--- src/rtl/mips_main_control_pkg.sv ---
// rtl/mips_main_control_pkg.sv - opcode, ALUOP, PCSOURCE and state encodings for the main control FSM
package mips_main_control_pkg;

    localparam logic [5:0] OP_RTYPE = 6'b000000;
    localparam logic [5:0] OP_LW    = 6'b100011;
    localparam logic [5:0] OP_SW    = 6'b101011;
    localparam logic [5:0] OP_BEQ   = 6'b000100;
    localparam logic [5:0] OP_J     = 6'b000010;
    localparam logic [5:0] OP_ADDI  = 6'b001000;

    localparam logic [1:0] ALUOP_ADD   = 2'b00;
    localparam logic [1:0] ALUOP_SUB   = 2'b01;
    localparam logic [1:0] ALUOP_FUNCT = 2'b10;

    localparam logic [1:0] PCSRC_ALU    = 2'b00;
    localparam logic [1:0] PCSRC_ALUOUT = 2'b01;
    localparam logic [1:0] PCSRC_JUMP   = 2'b10;

    typedef logic [3:0] state_t;

    localparam state_t S_FETCH  = 4'd0;
    localparam state_t S_DECODE = 4'd1;
    localparam state_t S_MEMADR = 4'd2;
    localparam state_t S_MEMRD  = 4'd3;
    localparam state_t S_MEMWB  = 4'd4;
    localparam state_t S_MEMWR  = 4'd5;
    localparam state_t S_EXEC   = 4'd6;
    localparam state_t S_ALUWB  = 4'd7;
    localparam state_t S_BRANCH = 4'd8;
    localparam state_t S_JUMP   = 4'd9;
    localparam state_t S_ADDIEX = 4'd10;
    localparam state_t S_ADDIWB = 4'd11;

endpackage

--- src/rtl/mips_main_control.sv ---
// rtl/mips_main_control.sv - multi-cycle MIPS main control FSM; MIPS_CTRL_ADDI_EN adds ADDI decode
module mips_main_control
    import mips_main_control_pkg::*;
(
    input  logic       CLK,
    input  logic       RESETN,
    input  logic [5:0] OPCODE,
    input  logic       MEM_READY,
    output logic       PCWRITE,
    output logic       PCWRITECOND,
    output logic       IORD,
    output logic       MEMREAD,
    output logic       MEMWRITE,
    output logic       IRWRITE,
    output logic       REGDST,
    output logic       MEMTOREG,
    output logic       REGWRITE,
    output logic       ALUSRCA,
    output logic [1:0] ALUSRCB,
    output logic [1:0] ALUOP,
    output logic [1:0] PCSOURCE,
    output logic       ILLEGAL_OP,
    output logic [3:0] STATE
);

    state_t r_state;
    state_t w_next_state;

    always_ff @(posedge CLK or negedge RESETN) begin
        if (!RESETN) begin
            r_state <= S_FETCH;
        end else begin
            r_state <= w_next_state;
        end
    end

    assign STATE = r_state;

    always_comb begin
        w_next_state = S_FETCH;
        PCWRITE      = 1'b0;
        PCWRITECOND  = 1'b0;
        IORD         = 1'b0;
        MEMREAD      = 1'b0;
        MEMWRITE     = 1'b0;
        IRWRITE      = 1'b0;
        REGDST       = 1'b0;
        MEMTOREG     = 1'b0;
        REGWRITE     = 1'b0;
        ALUSRCA      = 1'b0;
        ALUSRCB      = 2'b00;
        ALUOP        = ALUOP_ADD;
        PCSOURCE     = PCSRC_ALU;
        ILLEGAL_OP   = 1'b0;

        case (r_state)
            S_FETCH: begin
                MEMREAD      = 1'b1;
                ALUSRCB      = 2'b01;
                IRWRITE      = MEM_READY;
                PCWRITE      = MEM_READY;
                w_next_state = MEM_READY ? S_DECODE : S_FETCH;
            end
            S_DECODE: begin
                ALUSRCB = 2'b11;
                case (OPCODE)
                    OP_LW, OP_SW: w_next_state = S_MEMADR;
                    OP_RTYPE:     w_next_state = S_EXEC;
                    OP_BEQ:       w_next_state = S_BRANCH;
                    OP_J:         w_next_state = S_JUMP;
`ifdef MIPS_CTRL_ADDI_EN
                    OP_ADDI:      w_next_state = S_ADDIEX;
`endif
                    default: begin
                        ILLEGAL_OP   = 1'b1;
                        w_next_state = S_FETCH;
                    end
                endcase
            end
            S_MEMADR: begin
                ALUSRCA      = 1'b1;
                ALUSRCB      = 2'b10;
                w_next_state = (OPCODE == OP_LW) ? S_MEMRD : S_MEMWR;
            end
            S_MEMRD: begin
                MEMREAD      = 1'b1;
                IORD         = 1'b1;
                w_next_state = MEM_READY ? S_MEMWB : S_MEMRD;
            end
            S_MEMWB: begin
                REGWRITE = 1'b1;
                MEMTOREG = 1'b1;
            end
            S_MEMWR: begin
                MEMWRITE     = MEM_READY;
                IORD         = 1'b1;
                w_next_state = MEM_READY ? S_FETCH : S_MEMWR;
            end
            S_EXEC: begin
                ALUSRCA      = 1'b1;
                ALUOP        = ALUOP_FUNCT;
                w_next_state = S_ALUWB;
            end
            S_ALUWB: begin
                REGWRITE = 1'b1;
                REGDST   = 1'b1;
            end
            S_BRANCH: begin
                ALUSRCA     = 1'b1;
                ALUOP       = ALUOP_SUB;
                PCWRITECOND = 1'b1;
                PCSOURCE    = PCSRC_ALUOUT;
            end
            S_JUMP: begin
                PCWRITE  = 1'b1;
                PCSOURCE = PCSRC_JUMP;
            end
`ifdef MIPS_CTRL_ADDI_EN
            S_ADDIEX: begin
                ALUSRCA      = 1'b1;
                ALUSRCB      = 2'b10;
                w_next_state = S_ADDIWB;
            end
            S_ADDIWB: begin
                REGWRITE = 1'b1;
            end
`endif
            default: w_next_state = S_FETCH;
        endcase

        // Reset holds FETCH, but no enable may reach the datapath until released
        if (!RESETN) begin
            PCWRITE     = 1'b0;
            IRWRITE     = 1'b0;
            MEMWRITE    = 1'b0;
            REGWRITE    = 1'b0;
            PCWRITECOND = 1'b0;
            ILLEGAL_OP  = 1'b0;
        end
    end

endmodule

--- config.mk ---
export PLATFORM = asap7
export DESIGN_NAME = mips_main_control
export DESIGN_NICKNAME = d
export VERILOG_FILES = /design/src/rtl/mips_main_control_pkg.sv /design/src/rtl/mips_main_control.sv
export SDC_FILE = /design/constraint.sdc
export NUM_CORES = 1
export LEC_CHECK = 0
export BUFFER_PORTS_ARGS = -buffer_cell BUFx3_ASAP7_75t_R
export CAP_MARGIN = 25
export CELL_PAD_IN_SITES_DETAIL_PLACEMENT = 0
export CELL_PAD_IN_SITES_GLOBAL_PLACEMENT = 1
export CORE_ASPECT_RATIO = 1.1
export CORE_MARGIN = 1
export CORE_UTILIZATION = 30
export CORNER = TC
export DETAILED_ROUTE_END_ITERATION = 12
export PLACE_DENSITY_LB_ADDON = 0.1
export SYNTH_ARGS = -nofsm -noshare
export SYNTH_HDL_FRONTEND = slang
export SYNTH_SLANG_ARGS = --single-unit
export TNS_END_PERCENT = 100
--- constraint.sdc ---
# times in ps, capacitances in fF
create_clock -name CLK -period 190 [get_ports CLK]
set_input_delay 38 -clock CLK [delete_from_list [all_inputs] [get_ports CLK]]
set_output_delay 38 -clock CLK [all_outputs]
set_load 1 [all_outputs]
After elaboration in Yosys (flattened, before gate mapping)
Index checks and enable logic that the tools add are counted.
{"block": "classes", "eq_ne": 13, "n_mux": 27, "n_reduce_logical": 8}
{"op": "$pmux 4 s6", "n": 1}
{"op": "$mux 1", "n": 18}
{"op": "$eq 4x3->1 const B", "n": 4}
{"op": "$pmux 4 s4", "n": 1}
{"op": "$eq 6x6->1 const B", "n": 2}
{"op": "$mux 3", "n": 3}
{"op": "$eq 4x2->1 const B", "n": 2}
{"op": "$eq 4x4->1 const B", "n": 2}
{"op": "$pmux 2 s2", "n": 2}
{"op": "$reduce_or 2->1", "n": 4}
{"op": "$eq 6x2->1 const B", "n": 1}
{"op": "$eq 6x3->1 const B", "n": 1}
{"op": "$logic_not 6->1", "n": 1}
{"op": "$pmux 2 s3", "n": 1}
{"op": "$reduce_or 5->1", "n": 1}
{"op": "$eq 4x1->1 const B", "n": 1}
{"op": "$logic_not 4->1", "n": 1}
{"op": "$reduce_or 3->1", "n": 1}
{"op": "$pmux 1 s2", "n": 1}
{"block": "totals", "register_bits": 4, "inputBits": 9, "output_inout_bits": 21, "word_cells": 49}

Depth between registers and ports, before layout
Gate-level depths: netlist of run 1.
{"block": "depth", "ltp_word": 5, "mapped_depth": 5, "depth_no_buf": 4}

Worst setup path before layout of run 1
OpenSTA, ideal clock, no wires.
{"block": "synth_timing", "path_kind": "reg2out", "start": "reg r_state[0], in the netlist STATE[0]", "end": "out PCWRITE", "t_arrival_ps": 168.2, "required_time_ps": 152.0, "path_slack_ps": -16.2, "path_stages_with_launch": 5, "path_buffers": 1, "cell_sequence": "DFFASRHQNx1 -> BUFx4f -> AND2x2 -> AND2x2 -> OA21x2"}
{"block": "synth_between", "elab_chain_len": 3, "word_cells_on_any_way": 4, "cone_classes": "eq/ne: 1; mux: 2; reduce/logical: 1"}
{"element": "from (decl)", "line": "mips_main_control.sv:26", "rtl": "state_t r_state;"}
{"element": "from (signal assigned)", "line": "mips_main_control.sv:33", "rtl": "r_state <= w_next_state;"}
{"element": "$eq 4x4->1 / $logic_not 4->1 (equally long branches)", "line": "mips_main_control.sv:56", "rtl": "case (r_state)"}
{"element": "$pmux 1 s2 *", "line": "mips_main_control.sv:56"}
{"element": "$mux 1 *", "line": "mips_main_control.sv:132", "rtl": "if (!RESETN) begin"}
{"element": "to (decl)", "line": "mips_main_control.sv:9", "rtl": "output logic PCWRITE,"}
Mark *: on every way between the ends. The rest lies on a longest branch, timed or not.

Worst setup path in the final report of run 1
{"block": "layout_timing", "start": "reg r_state[2], in the netlist STATE[2]", "end": "out REGWRITE"}
{"block": "layout_between", "elab_chain_len": 4, "word_cells_on_any_way": 5, "cone_classes": "eq/ne: 2; mux: 2; reduce/logical: 1"}
{"element": "$eq 4x3->1", "line": "mips_main_control.sv:56"}
{"element": "$reduce_or 2->1 (no source line) *"}
{"element": "$mux 1 *", "line": "mips_main_control.sv:56"}
{"element": "$mux 1 *", "line": "mips_main_control.sv:132"}
{"element": "to (decl)", "line": "mips_main_control.sv:17", "rtl": "output logic REGWRITE,"}
Marks and branches as above.

==> results of run 1 <==
-- path summary, 6_finish.rpt --
check,start,to,cells past startpoint
setup / recovery,STATE[2],REGWRITE,6
hold / removal,RESETN,STATE[1],2
setup reg to reg,STATE[0],STATE[2],6
hold reg to reg,STATE[0],STATE[3],3
max in group asynchronous,RESETN,STATE[3],2
min in group CLK,OPCODE[4],STATE[3],4
-- power groups by stage --
stage	clock network, mW	logic (mW)	registers, mW
floorplan	0	0.0253	0.0184
global placement	0	0.0499	0.0180
detailed placement	0	0.0501	0.0180
CTS	0.0249	0.0583	0.0180
global route	0.0265	0.0641	0.0180
finish	0.0247	0.0616	0.0180
-- synthesized netlist by cell type, drive strengths merged --
cell	number	area share (%)
OA21	4	5.1
AOI211	1	2.2
AO222	1	2.2
DFFASRHQN	4	19
OA211	4	5.8
NOR2	5	5.4
TIEHI	1	0.54
XNOR2	1	2.2
AND5	2	2.9
AO21	1	1.1
NOR3	1	2.0
AND4	5	6.7
AND3	7	7.6
INV	7	5.1
OR2	1	1.1
AND2	12	14
BUF	5	6.7
OR4	3	4.2
OR3	1	1.3
NAND3	2	4.0
OR5	1	1.4
-- repair_timing --
action	CTS	global route
hold endpoints to repair	4	0
pin swaps	6	4
setup endpoints to repair	24	24
setup buffers	5	3
gates cloned	1	0
hold buffers	1	0
resized for setup	14	4
-- metal layers --
metal  GRT usage [%]  share of wire [%]
M2              10.6                 37
M3              11.7                 55
M4              1.98                5.5
M5              1.11                1.8
M6                 0                  0
M7                 0                  0
-- worst max-delay path: cells and delay by family (launching register included) --
kind / cells / cell delay (ps)
compound gates: 1 / 23
buf+inv: 3 / 54
flops: 1 / 58
simple gates: 2 / 46
-- area by class of cell --
type,instances,area [µm²]
Clock buffer,3,0.219
Tap cell,38,1.11
Sequential cell,4,1.52
Tie cell,4,0.175
Multi-Input combinational cell,52,6.01
Timing Repair Buffer,59,6.08
Inverter,7,0.423
Fill cell,160,9.40
-- kinds of logic after synthesis --
logic type / synth area share (%)
other: 0.543
AND/OR/NAND/NOR: 50.4
XOR/XNOR: 2.17
buffers and inverters: 11.8
flip-flops: 18.8
AO/OA/AOI/OAI: 16.3
-- through the flow --
stage | total power, mW | util, % | setup TNS [ps]
after global placement | 0.0679 | 54.7 | -354
after detailed placement | 0.0681 | 54.7 | -375
final | 0.104 | 62.3 | -1044
after CTS | 0.101 | 60.5 | -1034
after floorplan | 0.0437 | - | -71.1
after global routing | 0.109 | 62.3 | -1193
==> results.txt, run 1 <==
status - complete, but fails checks
failing checks - negative setup slack
sequential share of power - 17.3%
Inst Count DP - 155
Layout Skew - 1.05 ps
max capacitance violation total - 0
Chip Height - 7.43 µm
synth-to-layout area growth - 92.9%
Post-Layout Cell Count - 167
Nets - 140
CTS tree - done
crit path capture type - output pin
Remaining DRCs - 0
crit path cell chain - BUFx6f > INVx3 > AND2x4 > AND3x1 > OA21x2 > BUFx3
Initial Util - 32.3%
critical path required time - 152 ps
Slew Limit Fails - 0
Post-Syn Instances - 69
wl on M2 - 81 µm
switching portion of total power - 33.2%
Max Clock Freq - 3.95 GHz
WHS - 21.4 ps
crit-path max cell delay - 58 ps
Area after DPL - 13.6 µm²
wirelength, routed - 218 µm
LEAKAGE - 19.9 nW
Vias - 865
Hold Path Class - input port to async pin
CTS Sinks - 4
Clock Path Buffers - 2
Slew HR - 85.4%
power per cell area - 6710 nW/µm²
IO Count - 30
syn_area_per_cell - 0.117 µm²
Place WS - -33.1 ps
synthesized cell area - 8.05 µm²
CTS H-tree depth - 1
clock group share of total power - 23.7%
Warnings, synthesis - 1
latest clock arrival within the worst-skew pair - 33 ps
Final period util - 133%
placer congestion estimate - 0.497
fin area - 15.5 µm²
CP Launch Type - flip-flop
Power Internal - 0.0697 mW
combinational share of power - 59.1%
Iter 0 DRT Violations - 23
routed wl M3 - 119 µm
HPWL Detailed - 179 µm
slowest CP cell - DFFASRHQNx1
chip width - 6.94 µm
max reg flops - 4
Final setup violation count - 24
internal reg-to-reg setup slack - -32 ps
Worst Path Arrival - 215 ps
count of cell types in the netlist - 30
Pre-antenna DRT Iters - 2
first-pass GRT wire length - 365 µm
commonest non-fill, non-tap cells in the layout - BUFx3, BUFx6f, AND2x2, AND3x1, AND2x4
crit path kind - flip-flop to output pin
cts bufs inserted - 3
routed vias/inst - 5.18
Die ar. - 51.6 µm²
net switching power of the design - 0.0346 mW
sequential share of the synthesized area - 18.8%
core area - 24.9 µm²
vias in the first global route - 842
WL/cell - 1.31 µm
fin crit period - 253 ps
fraction of layout cells with a size suffix above 1 - 73.6%
Final Hold Viols - 0
RSZ-0062 raised after global routing - yes
Cell Rows - 19
M4 WL - 12 µm
Yosys reg bits - 4
all-layer global routing usage - 5.28%
GRT overflow - 0
n_diodes - 0
Reg clk slew, reported paths - 9 ps
commonest non-fill, non-tap cell in the layout - BUFx3
CTS root buf - BUFx2
number of nets with antenna violations after routing - 0
Worst Slack Setup Final - -63.0 ps
Peak VDD IR - 3220 µV
crit path max fanout - 11
largest net degree at the start of global routing - 12
Worst-Margin Slew - 46.8 ps
number of I/O port buffers - 29
No activity file was read; power rests on OpenSTA's default activity.
==> run 2, diff against run 1 <==
CORE_ASPECT_RATIO = default   (was 1.1)
==> run 2 against run 1 <==
  * The flow still finishes with violations (negative setup slack)
  * Flip-flop and latch count unchanged
  * Global-route usage is 0.37 points higher
  * Via count increased by 7.5%
  * Total power rose by 2.5%
==> results.txt, run 2 (synthesis results as in run 1) <==
r2r worst-path depth - 6 (unchanged)
IO Count - 30 (unchanged)
largest net degree at the start of global routing - 11 (-1)
CTS H-tree depth - 1 (unchanged)
synth-to-layout area growth - 103%
n_diodes - 0 (unchanged)
Clock Path Buffers - 2 (unchanged)
Overall Power - 0.107 mW (+2.5%)
Slew Limit Fails - 0 (unchanged)
Vias - 930 (+7.5%)
Nets - 146 (+4.3%)
crit path kind - flip-flop to output pin
GRT overflow - 0 (unchanged)
LEAKAGE - 22.1 nW (+11%)
Slew HR - 85.0% (-0.40 points)
Peak VDD IR - 2780 µV (-14%)
CTS tree - done
critical path required time - 152 ps (about the same)
latest clock arrival within the worst-skew pair - 34 ps (about the same)
fraction of layout cells with a size suffix above 1 - 74.8% (+1.2 points)
Fill cells - 160 (unchanged)
vias in the first global route - 907 (+7.7%)
crit path capture type - output pin
Chip Height - 7.18 µm (-3.4%)
commonest non-fill, non-tap cells in the layout - BUFx3, BUFx6f, AND3x1, AND2x4, AND2x2
setup TNS - -1079 ps (-34.5 ps)
Max Clock Freq - 3.92 GHz (-0.87%)
Place WS - -33.0 ps (+0.104 ps)
Iter 0 DRT Violations - 18 (-22%)
failing checks - negative setup slack
Initial Util - 32.3% (unchanged)
Worst-Margin Slew - 48.1 ps (+1.29 ps)
cts bufs inserted - 3 (unchanged)
Die ar. - 51.5 µm² (about the same)
Final Hold Viols - 0 (unchanged)
Final Util - 65.4% (+3.1 points)
all-layer global routing usage - 5.65% (+0.37 points)
status - complete, but fails checks
core area - 24.9 µm² (unchanged)
Reg2Reg Launch Point - STATE[0]
placer congestion estimate - 0.481 (-3.3%)
internal reg-to-reg setup slack - -34 ps (-2 ps)
crit path from - STATE[2]
fin crit period - 255 ps (+2.21 ps)
Layout Skew - 1.11 ps (+0.0634 ps)
max reg flops - 4 (unchanged)
routed vias/inst - 5.44 (+5.0%)
first-pass GRT wire length - 374 µm (+2.5%)
Worst Setup EP - REGWRITE
wirelength, routed - 237 µm (+8.7%)
worst r2r dst - STATE[2]
commonest non-fill, non-tap cell in the layout - BUFx3
Post-Layout Cell Count - 171 (+2.4%)
HPWL Detailed - 174 µm (-3.1%)
max capacitance violation total - 0 (unchanged)
Remaining DRCs - 0 (unchanged)
Hold Path Class - input port to async pin
Cell Rows - 18 (-1)
number of I/O port buffers - 29 (unchanged)
CP Launch Type - flip-flop
Pre-antenna DRT Iters - 2 (unchanged)
WL/cell - 1.39 µm (+6.2%)
RSZ-0062 raised after global routing - yes
Inst Count DP - 152 (-1.9%)
number of nets with antenna violations after routing - 0 (unchanged)
Final period util - 134% (+1.2 points)
CTS Sinks - 4 (unchanged)
CTS root buf - BUFx2
Worst Slack Setup Final - -65.2 ps (-2.21 ps)
chip width - 7.18 µm (+3.5%)
crit path max fanout - 8 (-3)
Final setup violation count - 25 (+4.2%)
power per cell area - 6550 nW/µm² (-2.4%)
Worst Path Arrival - 217 ps (+2 ps)
Reg clk slew, reported paths - 10 ps (about the same)
==> run 2: changes by cell type in the layout (fill, tap and decap cells not counted), sizes merged <==
| cell | change |
|---|---|
| BUF | +6 |
==> run 2: area by class of cell <==
| class | count | area (µm²) | area share [%] |
|---|---|---|---|
| multi-input combinational | 52 | 6.07 | 37.2 |
| tie | 4 | 0.175 | 1.07 |
| clock buffer | 3 | 0.219 | 1.34 |
| inverter | 7 | 0.437 | 2.68 |
| tap | 36 | 1.05 | 6.44 |
| sequential | 4 | 1.52 | 9.30 |
| timing repair buffer | 65 | 6.84 | 42.0 |
==> run 2: per-layer routing <==
layer	GRT usage [%]	up-vias	routed length, µm
M1	-	375	-
M2	11.2	476	82
M3	11.4	55	118
M4	1.48	24	16
M5	3.52	0	20
M6	0	0	0
M7	0	-	0
==> run 2: worst max-delay path, stage by stage, from the launching register on <==
cell	delay, ps
DFFASRHQNx1	58
BUFx6f	27
INVx4	10
AND2x4	19
AND3x1	26
OA21x2	23
BUFx3	16
==> run 2: what timing repair did <==
item	in CTS	in global routing
resized for setup	18	10
setup buffers	8	7
hold buffers	1	0
pin swaps	6	4
setup endpoints to repair	24	25
gates cloned	1	0
hold endpoints to repair	4	0
==> run 2: power by group <==
part	switching, mW	leakage [nW]	total [mW]	internal [mW]
Combinational	0.0249	21.3	0.0630	0.0382
Clock	0.00996	0.205	0.0258	0.0159
Sequential	0.00132	0.592	0.0180	0.0167
==> run 2: metrics by stage <==
stage / hold WS, ps / area, µm²
after floorplan: 16.8 / 8.60
after global placement: 34.7 / 13.5
after detailed placement: 34.7 / 13.5
after CTS: 13.2 / 15.4
after global routing: 13.5 / 16.3
final: 13.9 / 16.3
==> run 2: worst min-delay path by stage <==
stage / start / to / slack [ps] / cells after the start
2_1_floorplan: RESETN / STATE[0] / 17 / 0
3_3_place_gp: RESETN / STATE[3] / 35 / 1
3_5_place_dp: RESETN / STATE[3] / 35 / 1
4_1_cts: RESETN / STATE[3] / 13 / 2
5_1_grt: RESETN / STATE[3] / 13 / 2
6_report: RESETN / STATE[3] / 14 / 2
==> run 3, diff against run 2 <==
CORE_UTILIZATION = 36   (was 30)
SKIP_CTS_REPAIR_TIMING = 1   (was default)
clock period = 310 ps   (was 190 ps; I/O delays follow)
==> run 3 against run 2 <==
  * The run now ends clean
  * Highest routed layer unchanged
  * Total power fell by 51%
  * Cell count fell by 20%
  * Final area fell by 28%
  * Largest power group unchanged
  * Critical path depth fell by 2
  * Critical path type unchanged
  * Utilization fell by 11 points
==> results.txt, run 3 (synthesis results as in run 1) <==
commonest non-fill, non-tap cells in the layout - BUFx3, AND2x2, AND3x1, NOR2x1
HPWL Detailed - 148 µm (-15%)
Cell Rows - 17 (-1)
latest clock arrival within the worst-skew pair - 34 ps (about the same)
Iter 0 DRT Violations - 19 (+1)
critical path required time - 248 ps (+96 ps)
Worst Path Arrival - 239 ps (+22 ps)
core area - 21.6 µm² (-14%)
Nets - 114 (-22%)
IO Count - 30 (unchanged)
slowest CP cell - DFFASRHQNx1
CTS root buf - BUFx2
Vias - 774 (-17%)
GRT overflow - 0 (unchanged)
Initial Util - 37.3% (+5.0 points)
crit-path max cell delay - 94 ps (+36 ps)
Clock Path Buffers - 2 (unchanged)
crit path capture type - output pin
max reg flops - 4 (unchanged)
all-layer global routing usage - 5.24% (-0.41 points)
RSZ-0062 raised after global routing - no
Pre-antenna DRT Iters - 2 (unchanged)
Reg clk slew, reported paths - 10 ps (about the same)
Layout Skew - 1.43 ps (+0.316 ps)
Final setup violation count - 0 (-100%)
synth-to-layout area growth - 46.6%
CTS Sinks - 4 (unchanged)
CTS H-tree depth - 1 (unchanged)
Hold Path Class - input port to async pin
n_diodes - 0 (unchanged)
CTS tree - done
CP Launch Type - flip-flop
crit path max fanout - 9 (+1)
largest net degree at the start of global routing - 13 (+2)
number of nets with antenna violations after routing - 0 (unchanged)
LEAKAGE - 12.7 nW (-43%)
WHS - 21.5 ps (+7.62 ps)
Die ar. - 45.3 µm² (-12%)
crit path kind - flip-flop to output pin
Worst-Margin Slew - 96.2 ps (+48.1 ps)
fraction of layout cells with a size suffix above 1 - 64.1% (-11 points)
Remaining DRCs - 0 (unchanged)
crit path cell chain - AND3x1 > AND2x2 > OA21x2 > BUFx3
status - completed
routed vias/inst - 5.65 (+3.9%)
Peak VDD IR - 1790 µV (-36%)
wirelength, routed - 185 µm (-22%)
first-pass GRT wire length - 300 µm (-20%)
setup TNS - 0 ps (+1079 ps)
Final Hold Viols - 0 (unchanged)
Slew Limit Fails - 0 (unchanged)
commonest non-fill, non-tap cell in the layout - BUFx3
Max Clock Freq - 3.32 GHz
power per cell area - 4440 nW/µm² (-32%)
max capacitance violation total - 0 (unchanged)
Final period util - 97.2%
Chip Height - 6.73 µm (-6.3%)
number of I/O port buffers - 29 (unchanged)
chip width - 6.73 µm (-6.3%)
vias in the first global route - 771 (-15%)
cts bufs inserted - 3 (unchanged)
Slew HR - 69.9% (-15 points)
WL/cell - 1.35 µm (-2.6%)
fin crit period - 301 ps
Fill cells - 145 (-9.4%)
Overall Power - 0.0523 mW (-51%)
placer congestion estimate - 0.491 (+2.1%)
## run 3: changes by cell type in the layout (fill, tap and decap cells not counted), moves of 2 or more
cell    before  now
AND2x2       6   11
AND2x4       6    1
BUFx3       44   32
BUFx6f      20    1
NOR2x1       3    5
NOR2x2       2    0
## run 3: path summary, 6_finish.rpt
path                            startpoint  slack (ps)  depth (start not counted)       end
worst min-delay path                RESETN          21                          1  STATE[1]
worst max-delay path              STATE[1]           9                          4   PCWRITE
max in group asynchronous           RESETN         275                          1  STATE[3]
worst max register to register    STATE[1]          82                          3  STATE[0]
min in group CLK                 OPCODE[2]          71                          3  STATE[1]
worst min register to register    STATE[2]         112                          3  STATE[3]
## run 3: worst max-delay path: cells and delay by family (launching register included)
kind	cells	cell delay (ps)
AOI/OAI and AO/OA	1	21
buffers and inverters	1	16
DFF	1	94
and+or+nand+nor	2	73
## run 3: stage by stage
| stage | util [%] | setup slack (ps) | instance area (µm²) | std cells |
|---|---|---|---|---|
| 2_1_floorplan | - | 79.8 | 8.18 | 72 |
| 3_3_place_gp | 52.6 | 36.0 | 11.3 | 132 |
| 3_5_place_dp | 52.6 | 34.0 | 11.3 | 132 |
| 4_1_cts | 53.6 | 2.10 | 11.6 | 135 |
| 5_1_grt | 54.7 | 0.431 | 11.8 | 137 |
| 6_report | 54.7 | 8.67 | 11.8 | 137 |
## run 3: layout make-up
| type | instances | area [µm²] | area share (%) |
|---|---|---|---|
| timing repair buffer | 33 | 2.95 | 25.0 |
| tie | 4 | 0.175 | 1.48 |
| clock buffer | 3 | 0.219 | 1.85 |
| inverter | 7 | 0.408 | 3.46 |
| multi-input combinational | 52 | 5.54 | 47.0 |
| tap | 34 | 0.991 | 8.41 |
| sequential | 4 | 1.52 | 12.9 |
## run 3: layer usage
| metal | vias to the layer above | GRT usage, % | routed length [µm] |
|---|---|---|---|
| M1 | 312 | - | - |
| M2 | 392 | 11.8 | 69 |
| M3 | 50 | 8.42 | 77 |
| M4 | 20 | 1.85 | 21 |
| M5 | 0 | 4.18 | 17 |
| M6 | 0 | 0 | 0 |
| M7 | - | 0 | 0 |
## run 3: power by group
group / internal, mW / switching [mW] / total, mW
combinational: 0.0135 / 0.0120 / 0.0255
sequential: 0.0102 / 0.000781 / 0.0110
clock: 0.00972 / 0.00611 / 0.0158
total: 0.0335 / 0.0189 / 0.0523
